$ cat config.mk
export PLATFORM = asap7
export DESIGN_NAME = shift_frame_unit
export DESIGN_NICKNAME = d
export VERILOG_FILES = /design/src/rtl/shift_frame_unit.sv
export SDC_FILE = /design/constraint.sdc
export NUM_CORES = 1
export LEC_CHECK = 0
export BUFFER_PORTS_ARGS = -buffer_cell BUFx2_ASAP7_75t_R
export CORE_ASPECT_RATIO = 0.75
export CORE_UTILIZATION = 25
export CORNER = BC
export CTS_CLUSTER_DIAMETER = 40
export DETAILED_ROUTE_END_ITERATION = 7
export PLACE_DENSITY = 0.45
export SLEW_MARGIN = 20
export SYNTH_ARGS = -nofsm -noshare
export SYNTH_HDL_FRONTEND = slang
export SYNTH_SLANG_ARGS = --single-unit
$ cat constraint.sdc
# times in ps, capacitances in fF
create_clock -name clk -period 150 [get_ports clk]
set_input_delay 7.5 -clock clk [delete_from_list [all_inputs] [get_ports clk]]
set_output_delay 7.5 -clock clk [all_outputs]
set_load 10 [all_outputs]
$ cat src/rtl/shift_frame_unit.sv
// Configurable serial/parallel shift engine with frame counter and a
// captured-word output guarded by a valid/ack handshake and overrun flag.
module shift_frame_unit #(
   parameter int WIDTH     = 8,
   parameter int FRAME_LEN = 8
) (
   input  logic             clk,
   input  logic             rst_n,
   input  logic             en,
   input  logic [1:0]       mode,
   input  logic             sin,
   input  logic [WIDTH-1:0] pdata_in,
   input  logic             clr,
   input  logic             frame_ack,
   output logic [WIDTH-1:0] shreg,
   output logic             sout,
   output logic [7:0]       bit_cnt,
   output logic [WIDTH-1:0] frame_data,
   output logic             frame_valid,
   output logic             overrun
);

   localparam logic [1:0] MODE_SHL  = 2'b00;
   localparam logic [1:0] MODE_SHR  = 2'b01;
   localparam logic [1:0] MODE_ROL  = 2'b10;
   localparam logic [1:0] MODE_LOAD = 2'b11;

   // Last count value of a frame; the shift that finds the counter here
   // wraps it and completes the frame.
   localparam logic [7:0] LAST_CNT = 8'(FRAME_LEN - 1);

   logic [WIDTH-1:0] shreg_q, shreg_d;
   logic             sout_q, sout_d;
   logic [7:0]       bit_cnt_q, bit_cnt_d;
   logic [WIDTH-1:0] frame_data_q, frame_data_d;
   logic             frame_valid_q, frame_valid_d;
   logic             overrun_q, overrun_d;

   logic is_shift;
   logic is_rotate;
   logic is_load;
   logic frame_done;

   assign is_shift   = en && (mode == MODE_SHL || mode == MODE_SHR);
   assign is_rotate  = en && (mode == MODE_ROL);
   assign is_load    = en && (mode == MODE_LOAD);
   assign frame_done = is_shift && (bit_cnt_q >= LAST_CNT);

   // Next-state: clear beats load beats shift/rotate beats hold; the ack
   // clear of frame_valid works even while the datapath holds.
   always_comb begin
      // NOTE: every next-state value starts from its current value so no
      // path through this block leaves a signal unassigned (no latches).
      shreg_d       = shreg_q;
      sout_d        = sout_q;
      bit_cnt_d     = bit_cnt_q;
      frame_data_d  = frame_data_q;
      frame_valid_d = frame_valid_q;
      overrun_d     = overrun_q;

      if (clr) begin
         // frame_data deliberately survives a clear.
         shreg_d       = '0;
         sout_d        = 1'b0;
         bit_cnt_d     = '0;
         frame_valid_d = 1'b0;
         overrun_d     = 1'b0;
      end else begin
         if (is_load) begin
            shreg_d   = pdata_in;
            bit_cnt_d = '0;
         end else if (is_shift && mode == MODE_SHL) begin
            shreg_d = {shreg_q[WIDTH-2:0], sin};
            sout_d  = shreg_q[WIDTH-1];
         end else if (is_shift) begin
            shreg_d = {sin, shreg_q[WIDTH-1:1]};
            sout_d  = shreg_q[0];
         end else if (is_rotate) begin
            shreg_d = {shreg_q[WIDTH-2:0], shreg_q[WIDTH-1]};
            sout_d  = shreg_q[WIDTH-1];
         end

         if (is_shift) begin
            bit_cnt_d = frame_done ? 8'd0 : bit_cnt_q + 8'd1;
         end

         if (frame_done) begin
            // Newest word wins; an ack on this same edge consumes the old
            // word, so only an unacknowledged one counts as overrun.
            frame_data_d  = shreg_d;
            frame_valid_d = 1'b1;
            if (frame_valid_q && !frame_ack) begin
               overrun_d = 1'b1;
            end
         end else if (frame_ack) begin
            frame_valid_d = 1'b0;
         end
      end
   end

   // State registers with asynchronous active-low reset.
   always_ff @(posedge clk or negedge rst_n) begin
      // NOTE: non-blocking assignments so every register samples the
      // pre-edge values regardless of statement order.
      if (!rst_n) begin
         shreg_q       <= '0;
         sout_q        <= 1'b0;
         bit_cnt_q     <= '0;
         frame_data_q  <= '0;
         frame_valid_q <= 1'b0;
         overrun_q     <= 1'b0;
      end else begin
         shreg_q       <= shreg_d;
         sout_q        <= sout_d;
         bit_cnt_q     <= bit_cnt_d;
         frame_data_q  <= frame_data_d;
         frame_valid_q <= frame_valid_d;
         overrun_q     <= overrun_d;
      end
   end

   assign shreg       = shreg_q;
   assign sout        = sout_q;
   assign bit_cnt     = bit_cnt_q;
   assign frame_data  = frame_data_q;
   assign frame_valid = frame_valid_q;
   assign overrun     = overrun_q;

endmodule

# Yosys cells after proc, flatten, opt, wreduce, memory -nomap -nowiden
# Cells that the tools add are included.
# Widths: inputs -> output; s select.
dict set report word_totals {
  ramBits 0
  output_inout_bits 27
  elab_cells 50
  latch_bits 0
  mem_bits_ro 0
  memories 0
  reg_bits 27
}
dict set report op_classes {
  multipliers 0
  n_shift 0
  div_mod_pow 0
  eq_ne 4
  addsub 1
  n_reduce_logical 17
  order_cmp 1
  muxes 20
  bitwise_logic 1
}
# cell count
set ops {}
lappend ops {{$mux 8} 9}
lappend ops {{$mux 1} 11}
lappend ops {{$add 8x1->8 const B} 1}
lappend ops {{$ge 8x3->1 const B} 1}
lappend ops {{$logic_and 1x1->1} 6}
lappend ops {{$reduce_and 2->1} 3}
lappend ops {{$reduce_bool 3->1} 2}
lappend ops {{$eq 2x2->1 const B} 2}
lappend ops {{$reduce_bool 2->1} 2}
lappend ops {{$reduce_bool 4->1} 1}
lappend ops {{$eq 2x1->1 const B} 1}
lappend ops {{$logic_not 2->1} 1}
lappend ops {{$ne 2x2->1 const B} 1}
lappend ops {{$logic_not 1->1} 1}
lappend ops {{$logic_or 1x1->1} 1}
lappend ops {{$not 1->1} 1}

# Logic depth before layout (Yosys ltp)
# Gate-level depths: netlist of the first run.
dict set report depth {
  depth_word 7
  ltp_mapped 6
  mapped_depth_nobuf 4
}

# Worst setup path after synthesis of the first run
# No wires, ideal clock.
dict set report synth_timing {
  path_type {flip-flop to flip-flop}
  startpoint {reg bit_cnt_q[2], in the netlist bit_cnt[2]}
  endpoint {reg frame_data_q[1], in the netlist frame_data[1]}
  required_time_ps 135.3
  setup_slack_ps -13.2
  synth_period_minus_slack_ps 163.2
  path_stages_with_launch 4
  arrival_ps 148.5
  path_buffers 0
  path_cell_list {DFFASRHQNx1 -> INVx1 -> AND4x1 -> AO21x2}
}
dict set report synth_via {
  elab_chain_len 3
}
# item line
set synth_lines {}
lappend synth_lines {{from (decl)} 34} ;# logic [7:0] bit_cnt_q, bit_cnt_d;
lappend synth_lines {{from (signal assigned)} 115} ;# bit_cnt_q <= bit_cnt_d;
lappend synth_lines {{$ge 8x3->1} 47} ;# assign frame_done = is_shift && (bit_cnt_q >= LAST_CNT);
lappend synth_lines {{$logic_and 1x1->1} 47}
lappend synth_lines {{$reduce_and 2->1 (no line)} -}
lappend synth_lines {{to (signal assigned)} 116} ;# frame_data_q <= frame_data_d;
lappend synth_lines {{to (decl)} 35} ;# logic [WIDTH-1:0] frame_data_q, frame_data_d;
# Every way passes these cells.
# A chain may end at the register's enable or synchronous reset.

# Worst setup path after layout of the first run
dict set report layout_timing {
  startpoint {reg bit_cnt_q[1], in the netlist bit_cnt[1]}
  endpoint {reg frame_data_q[0], in the netlist frame_data[0]}
}
# Same word-level chain as after synthesis.

==> results.yml, run 1 <==
status:
  status: "finished with violations"
  violations: "negative setup slack"
grt:
  grt_start_max_net_pins: 23
  grt_pass1_wl_um: 717
  grt_usage_pct: 5.09
  grt_pass1_vias: 1501
  grt_overflow: 0
sta:
  relSlewSlack_pct: 77.3
  slew_violations: 0
  worst_slack_ps: -1.56
  finalSetupViolCount: 1
  hold_viol: 0
  fin_setup_tns_ps: -1.56
  rsz0062_at_grt: "true"
  period_share_pct: 101
  hold_slack_ps: 2.17
  clock_skew_ps: 3.49
  fmax_mhz: 6600
  min_period_ps: 152
  worst_slew_pin_slew_ps: 72.6
placement:
  pre_cts_ws_ps: -7.58
  dp_hpwl_um: 334
  placed_cell_area_um2: 23.8
  gp_congestion: 0.524
  portBuffers: 37
cells_and_area:
  antenna_cells: 0
  final_cell_area_um2: 26.1
  final_common_cell: "BUFx2"
  syn2layout_area_growth_pct: 41.9
  fin_util_pct: 36.4
  nets: 246
  drive_gt1_share_pct: 52.4
  final_cell_mix: "BUFx2, INVx1, DFFASRHQNx1, TIEHIx1, OA21x2"
clocking:
  cts_max_path_buffers: 2
  cts_made_buffers: 3
  h-tree-depth: 1
  cts_root_buffer: "BUFx2"
  clk_latency_ps: 37
  cts.clk_slew.worst_paths_ps: 30
  tritoncts: "built"
  cts_sinks: 22
synth:
  syn_inst: 139
  seq_area_frac_synth_pct: 45.4
  yosys_warnings: 1
  synth_seq_cells: 22
  ys_types: 23
  netlist.area_leader.share_pct: 45.4
  yosys.area.top_type: "DFFASRHQNx1"
  synth_area_leaders: "DFFASRHQNx1, OA21x2, INVx1"
  netlist_area_um2: 18.4
  avgSynthCellArea_um2: 0.132
power_and_ir_drop:
  p_per_area_nw_per_um2: 15100
  seqPwrFrac_pct: 36.7
  power.clock.fraction_pct: 26.3
  p_sw_share_pct: 41.7
  vdd_drop_max_mv: 4.53
  p_leak_uw: 0.0134
  intPower_uw: 230
  power_frac_comb_pct: 36.9
  power_switching_uw: 165
setup_path:
  cp.required_ps: 173
  cp.arrival_ps: 175
  critPathMaxFanout: 5
  crit_chain: "OR3x1 > OR4x2 > NAND2x1 > OA21x2"
  critPathCaptureType: "flop"
  slowest_stage: "DFFASRHQNx1"
  worstSetupStartpointType: "flop"
  path_class: "flop to flop"
  cpPeakStageDelay_ps: 48
floorplanning:
  dieArea_um2: 112
  io-pin-count: 43
  initial_core_util_pct: 25.7
  design.core.area_um2: 71.6
  die_w_um: 11.9
  dieHeight_um: 9.43
  rows: 27
drt:
  via_count: 1525
  ant_nets: 0
  drt-initial-drc-count: 26
  dr.pass1.iters: 2
  wl_per_cell_um: 1.59
  wirelength_um: 451
  drc: 0
  routed_via_density: 5.39
worst_hold_path:
  worstHoldPathType: "input port to flop"
run:
  drv_cap: 0
-- timing repair --
| item | CTS | global route |
|---|---|---|
| hold buffers | 22 | 0 |
| pin swaps | 2 | 5 |
| endpoints found under the setup margin | 11 | 9 |
| hold endpoints to repair | 34 | 0 |
| resized for setup | 3 | 2 |
| setup buffers | 2 | 0 |
| gates cloned | 1 | 0 |
-- state kept, by name, summed over array words and instances, names as in the netlist --
signal	count
bit_cnt	3
frame_data	8
shreg	8
overrun	1
sout	1
frame_valid	1
-- worst max-delay path, delay by kind of cell (launching register included) --
family	cells	cell delay, ps
AND/OR/NAND/NOR	3	74
flip-flops	1	48
AO/OA/AOI/OAI	1	17
-- final cells by class --
type	instances	area (µm²)
Fill cell	389	45.6
Sequential cell	22	8.34
Multi-Input combinational cell	78	7.93
Timing Repair Buffer	72	5.57
Tap cell	54	1.57
Inverter	26	1.20
Tie cell	27	1.18
Clock buffer	3	0.219
Clock inverter	1	0.0729
-- cell usage after synthesis --
library cell and count:
AND2x2 9, NAND2x1 5, OR3x1 10, TIELOx1 1, AO21x2 6, DFFASRHQNx1 22, OA21x2 14, AO32x1 1
AND4x1 2, BUFx2 10, INVx1 26, AND3x1 1, OR2x2 1, BUFx6f 2, AO22x1 7, OAI22x1 1
TIEHIx1 1, OR4x1 2, NOR2x1 2, AO21x1 5, OA211x2 8, AOI21x1 2, OAI21x1 1
-- power groups by stage --
stage | Combinational [µW] | Sequential (µW) | Clock [µW]
finish | 146 | 145 | 104
detailed placement | 130 | 149 | 0
CTS | 146 | 145 | 110
global placement | 131 | 150 | 0
global route | 153 | 145 | 113
floorplan | 99.7 | 150 | 0
-- metal layers --
metal	GRT usage, %	share of wire, %	routed length [µm]
M4	2.78	9.5	43
M6	0	0	0
M3	8.88	41	186
M2	12.5	47	210
M7	0	0	0
M5	0.834	2.4	11
-- final timing paths --
path	start	end	slack, ps	cells past startpoint
worst min-delay path	clr	overrun	2	4
worst max-delay path	bit_cnt[1]	frame_data[0]	-2	4
max in group asynchronous	rst_n	shreg[4]	121	4
min in group asynchronous	rst_n	frame_valid	11	4
worst min register to register	overrun	overrun	39	1
worst max register to register	bit_cnt[1]	frame_data[0]	-2	4
-- kinds of logic (layout without fill, tap and decap cells) --
kind of cell | count (synthesis) | count (layout) | share of synthesized area, %
AO/OA/AOI/OAI | 45 | 45 | 26.9
other | 2 | 27 | 0.476
buffers and inverters | 38 | 102 | 11.7
flip-flops | 22 | 22 | 45.4
AND/OR/NAND/NOR | 32 | 33 | 15.5
-- per-stage QoR --
| step | instances | power (µW) |
|---|---|---|
| 2_1_floorplan | 164 | 249 |
| 3_3_place_gp | 254 | 280 |
| 3_5_place_dp | 254 | 280 |
| 4_1_cts | 283 | 400 |
| 5_1_grt | 283 | 411 |
| 6_report | 283 | 395 |
No activity file was read; power rests on OpenSTA's default activity.
==> run 2: changes to the inputs <==
--- a/config.mk
+++ b/config.mk
@@ -16,3 +16,4 @@
 export SYNTH_ARGS = -nofsm -noshare
 export SYNTH_HDL_FRONTEND = slang
 export SYNTH_SLANG_ARGS = --single-unit
+export TNS_END_PERCENT = 30
==> results.yml, run 2 (synthesis gave the netlist of run 1 again) <==
floorplanning:
  design.core.area_um2: 71.6
  die_w_um: 11.9
  dieHeight_um: 9.43
  io-pin-count: 43
  rows: 27
  dieArea_um2: 112
  initial_core_util_pct: 25.7
setup_path:
  rr_endpoint: "frame_data[1]"
  cp-startpoint: "bit_cnt[2]"
  rr_worst_depth: 4
  critPathMaxFanout: 5
  endpoint: "frame_data[1]"
  critPathCaptureType: "flop"
  r2r_slack_ps: -0.3
  cp.required_ps: 185
  worstSetupStartpointType: "flop"
  path_class: "flop to flop"
  rr_startpoint: "bit_cnt[2]"
  cp.arrival_ps: 186
drt:
  wl_per_cell_um: 1.63
  wirelength_um: 460
  drc: 0
  ant_nets: 0
  via_count: 1575
  drt-initial-drc-count: 12
  routed_via_density: 5.59
  dr.pass1.iters: 2
sta:
  worst_slew_pin_slew_ps: 77.0
  hold_viol: 0
  rsz0062_at_grt: "true"
  min_period_ps: 150
  slew_violations: 0
  period_share_pct: 100
  fmax_mhz: 6650
  fin_setup_tns_ps: -0.300
  relSlewSlack_pct: 75.9
  finalSetupViolCount: 1
  worst_slack_ps: -0.300
  clock_skew_ps: 3.18
grt:
  grt_pass1_wl_um: 690
  grt_overflow: 0
  grt_start_max_net_pins: 23
  grt_pass1_vias: 1471
  grt_usage_pct: 4.87
power_and_ir_drop:
  p_per_area_nw_per_um2: 15200
  p_leak_uw: 0.0133
  vdd_drop_max_mv: 3.75
placement:
  portBuffers: 37
  dp_cells: 254
  dp_hpwl_um: 339
  gp_congestion: 0.523
clocking:
  cts_root_buffer: "BUFx2"
  cts_made_buffers: 3
  h-tree-depth: 1
  cts.clk_slew.worst_paths_ps: 30
  clk_latency_ps: 37
  cts_max_path_buffers: 2
  tritoncts: "built"
  cts_sinks: 22
cells_and_area:
  fin_util_pct: 36.2
  antenna_cells: 0
  nets: 245
  stdcell_count: 282
  final_cell_mix: "BUFx2, INVx1, DFFASRHQNx1, TIEHIx1, OA21x2"
  syn2layout_area_growth_pct: 41.2
  final_common_cell: "BUFx2"
  drive_gt1_share_pct: 51.3
status:
  violations: "negative setup slack"
  status: "finished with violations"
run:
  drv_cap: 0
worst_hold_path:
  worstHoldPathType: "input port to flop"
-- run 2: cell types whose count changed in the layout (fill, tap and decap cells not counted), sizes merged --
cell,delta
BUF,-1
-- run 2: per-layer routing --
layer	share of wire (%)	routed length (µm)	track usage, %
M2	44	202	11.5
M3	43	197	8.63
M4	10	47	2.93
M5	2.8	13	0.872
M6	0	0	0
M7	0	0	0
-- run 2: area by class of cell --
cell class	instances	area (µm²)
fillers	404	45.7
inverters	26	1.17
clock inverters	1	0.0729
clock buffers	3	0.219
repair buffers	71	5.48
flip-flops and latches	22	8.34
well taps	54	1.57
multi-input cells	78	7.93
tie cells	27	1.18
-- run 2: worst min-delay path by stage --
| stage | start | end | slack [ps] | cells after the start |
|---|---|---|---|---|
| finish | clr | frame_valid | 2 | 4 |
| global route | clr | overrun | 0.9 | 4 |
| CTS | clr | overrun | 0.9 | 4 |
| detailed placement | rst_n | shreg[5] | 20 | 1 |
| global placement | rst_n | shreg[5] | 19 | 1 |
| floorplan | rst_n | bit_cnt[0] | -9 | 0 |
-- run 2: critical path: stages, from the launching register on --
cell         delay, ps
DFFASRHQNx1         47
OR3x1               26
OR4x2               40
AND2x2              19
AO21x2              17
-- run 2: per-stage QoR --
stage               area [µm²]  power [µW]  hold slack [ps]  worst slack (ps)
CTS                       25.7         398            0.870             -2.48
global route              26.0         410            0.865             -3.23
finish                    26.0         396             1.58            -0.300
floorplan                 19.5         249            -9.40             -6.90
detailed placement        23.8         279             19.9             -6.86
global placement          23.8         280             19.3             -4.59
-- run 2: where the power goes --
part | internal, µW | switching (µW) | leakage (µW)
Sequential | 141 | 3.65 | 0.00227
Clock | 31.4 | 74.9 | 0.000179
Combinational | 56.8 | 88.0 | 0.0108
-- run 2: what timing repair did --
| action | CTS | global route |
|---|---|---|
| pin swaps | 1 | 3 |
| hold endpoints to repair | 34 | 0 |
| cloned | 0 | 1 |
| setup buffers | 0 | 1 |
| hold buffers | 22 | 0 |
| gates resized for setup | 2 | 4 |
| endpoints found under the setup margin | 11 | 11 |
==> run 3: changes to the inputs <==
--- a/config.mk
+++ b/config.mk
@@ -5,13 +5,14 @@
 export SDC_FILE = /design/constraint.sdc
 export NUM_CORES = 1
 export LEC_CHECK = 0
+export ABC_AREA = 1
 export BUFFER_PORTS_ARGS = -buffer_cell BUFx2_ASAP7_75t_R
 export CORE_ASPECT_RATIO = 0.75
 export CORE_UTILIZATION = 25
 export CORNER = BC
 export CTS_CLUSTER_DIAMETER = 40
 export DETAILED_ROUTE_END_ITERATION = 7
-export PLACE_DENSITY = 0.45
+export PLACE_DENSITY = 0.43
 export SLEW_MARGIN = 20
 export SYNTH_ARGS = -nofsm -noshare
 export SYNTH_HDL_FRONTEND = slang
==> results.yml, run 3 <==
synth:
  synth_most_common_cell: "INVx1"
  syn_inst: 180
  synth-main-ff-cell: "DFFASRHQNx1"
  synth_area_leaders: "DFFASRHQNx1, AOI21x1, NOR2x1"
  synth_seq_cells: 22
  yosys.area.top_type: "DFFASRHQNx1"
  netlist.area_leader.share_pct: 36.1
  synthArstFlopShare_pct: 100
  ys_top_cells_by_count: "INVx1, DFFASRHQNx1, NOR2x1, AOI21x1, OAI21x1"
  netlist_area_um2: 23.1
  avgSynthCellArea_um2: 0.128
  ys_types: 27
  yosys_warnings: 1
  seq_area_frac_synth_pct: 36.1
clocking:
  cts_root_buffer: "BUFx4"
  cts_max_path_buffers: 2
  cts_made_buffers: 3
  cts_sinks: 22
  clk_latency_ps: 40
  tritoncts: "built"
  h-tree-depth: 1
  cts.clk_slew.worst_paths_ps: 20
power_and_ir_drop:
  power_switching_uw: 204
  power_frac_comb_pct: 36.8
  vdd_drop_max_mv: 4.69
  power.clock.fraction_pct: 29.7
  intPower_uw: 300
  p_per_area_nw_per_um2: 16900
  p_sw_share_pct: 40.4
  p_leak_uw: 0.0166
  seqPwrFrac_pct: 33.5
sta:
  clock_skew_ps: 2.83
  rsz0062_at_grt: "true"
  min_period_ps: 147
  hold_viol: 0
  worst_slew_pin_slew_ps: 75.5
  hold_slack_ps: 1.26
  fmax_mhz: 6790
  period_share_pct: 98.2
  slew_violations: 0
  relSlewSlack_pct: 76.4
  finalSetupViolCount: 0
setup_path:
  slowest_stage: "DFFASRHQNx1"
  cp_top_family: "buffers and inverters"
  path_class: "flop to primary output"
  cp.required_ps: 143
  critPathCaptureType: "primary output"
  worstSetupStartpointType: "flop"
  critPathMaxFanout: 3
  cpPeakStageDelay_ps: 47
  path_buf_inv: 3
  crit_chain: "BUFx3 > INVx1 > BUFx4f"
  cp.arrival_ps: 140
cells_and_area:
  antenna_cells: 0
  final_common_cell: "BUFx2"
  final_cell_mix: "BUFx2, INVx1, NOR2x1, DFFASRHQNx1, TIEHIx1"
  nFillCells: 502
  stdcell_count: 314
  syn2layout_area_growth_pct: 29.4
  final_cell_area_um2: 29.9
  nets: 271
  fin_util_pct: 33.4
  drive_gt1_share_pct: 31.9
worst_hold_path:
  worstHoldPathType: "input port to flop"
drt:
  routed_via_density: 5.51
  dr.pass1.iters: 3
  via_count: 1731
  ant_nets: 0
  wl_m4_um: 40
  drt-initial-drc-count: 33
  wl_per_cell_um: 1.73
  wirelength_um: 543
  routedLengthm2_um: 246
  wl_m3_um: 237
  drc: 0
grt:
  grt_pass1_wl_um: 848
  grt_start_max_net_pins: 23
  grt_overflow: 0
  grt_usage_pct: 4.97
  grt_pass1_vias: 1659
placement:
  dp_cells: 302
  portBuffers: 37
  dp_hpwl_um: 426
  gp_congestion: 0.546
  placed_cell_area_um2: 28.6
floorplanning:
  rows: 30
  dieHeight_um: 10.3
  design.core.area_um2: 89.7
  io-pin-count: 43
  dieArea_um2: 135
  die_w_um: 13.1
  initial_core_util_pct: 25.8
run:
  drv_cap: 0
status:
  status: "finished clean"
run 3: final timing paths:
path / to / start / cells past startpoint / slack [ps]
max: bit_cnt[1] / bit_cnt[1] / 3 / 3
min: frame_data[0] / sin / 5 / 1
max reg2reg: frame_data[1] / bit_cnt[0] / 6 / 7
min reg2reg: overrun / overrun / 2 / 47
max in group asynchronous: shreg[5] / rst_n / 4 / 122
min in group asynchronous: overrun / rst_n / 4 / 8
run 3: cells by family after synthesis:
logic type,after synthesis,share of synthesized area (%)
AOI/OAI and AO/OA,49,23.1
xor gates and xnor gates,1,0.694
other,2,0.378
buffers and inverters,40,11.0
and+or+nand+nor,66,28.8
DFF,22,36.1
run 3: worst min-delay path, cell delays in order:
cell and delay (ps):
BUFx2 12, NAND3x1 10, NAND2x1 7, OAI21x1 11, AOI21x1 7
run 3: layout make-up:
class                      count  area, µm²  area share (%)
tie                           27       1.18            3.95
multi-input combinational    117       12.2            40.9
inverter                      29       1.50            5.02
tap                           60       1.75            5.85
sequential                    22       8.34            27.9
clock buffer                   4      0.481            1.61
timing repair buffer          55       4.45            14.9
run 3: power by group through the flow:
stage	Combinational, µW	Clock (µW)	Sequential [µW]
3_5_place_dp	178	0	174
3_3_place_gp	179	0	174
5_1_grt	194	159	169
2_1_floorplan	144	0	174
4_1_cts	184	152	169
6_report	186	150	169
run 3: what timing repair did:
item,4_1_cts,5_1_grt
gates cloned,0,1
setup endpoints to repair,4,12
pin swaps,0,1
hold buffers,6,0
resized for setup,3,9
setup buffers,1,0
hold endpoints to repair,26,0
run 3: metrics by stage:
stage	TNS, ps	setup slack, ps	total power [µW]
final	0	2.74	504
after global routing	-1.31	-1.31	522
after CTS	0	0.377	506
after detailed placement	0	5.43	352
after global placement	0	6.49	353
after floorplan	0	0.735	318
run 3: per-layer routing:
| layer | global-route usage (%) | share of wire (%) |
|---|---|---|
| M3 | 8.47 | 44 |
| M6 | 0 | 0 |
| M5 | 1.30 | 3.3 |
| M4 | 1.96 | 7.4 |
| M7 | 0 | 0 |
| M2 | 12.8 | 45 |
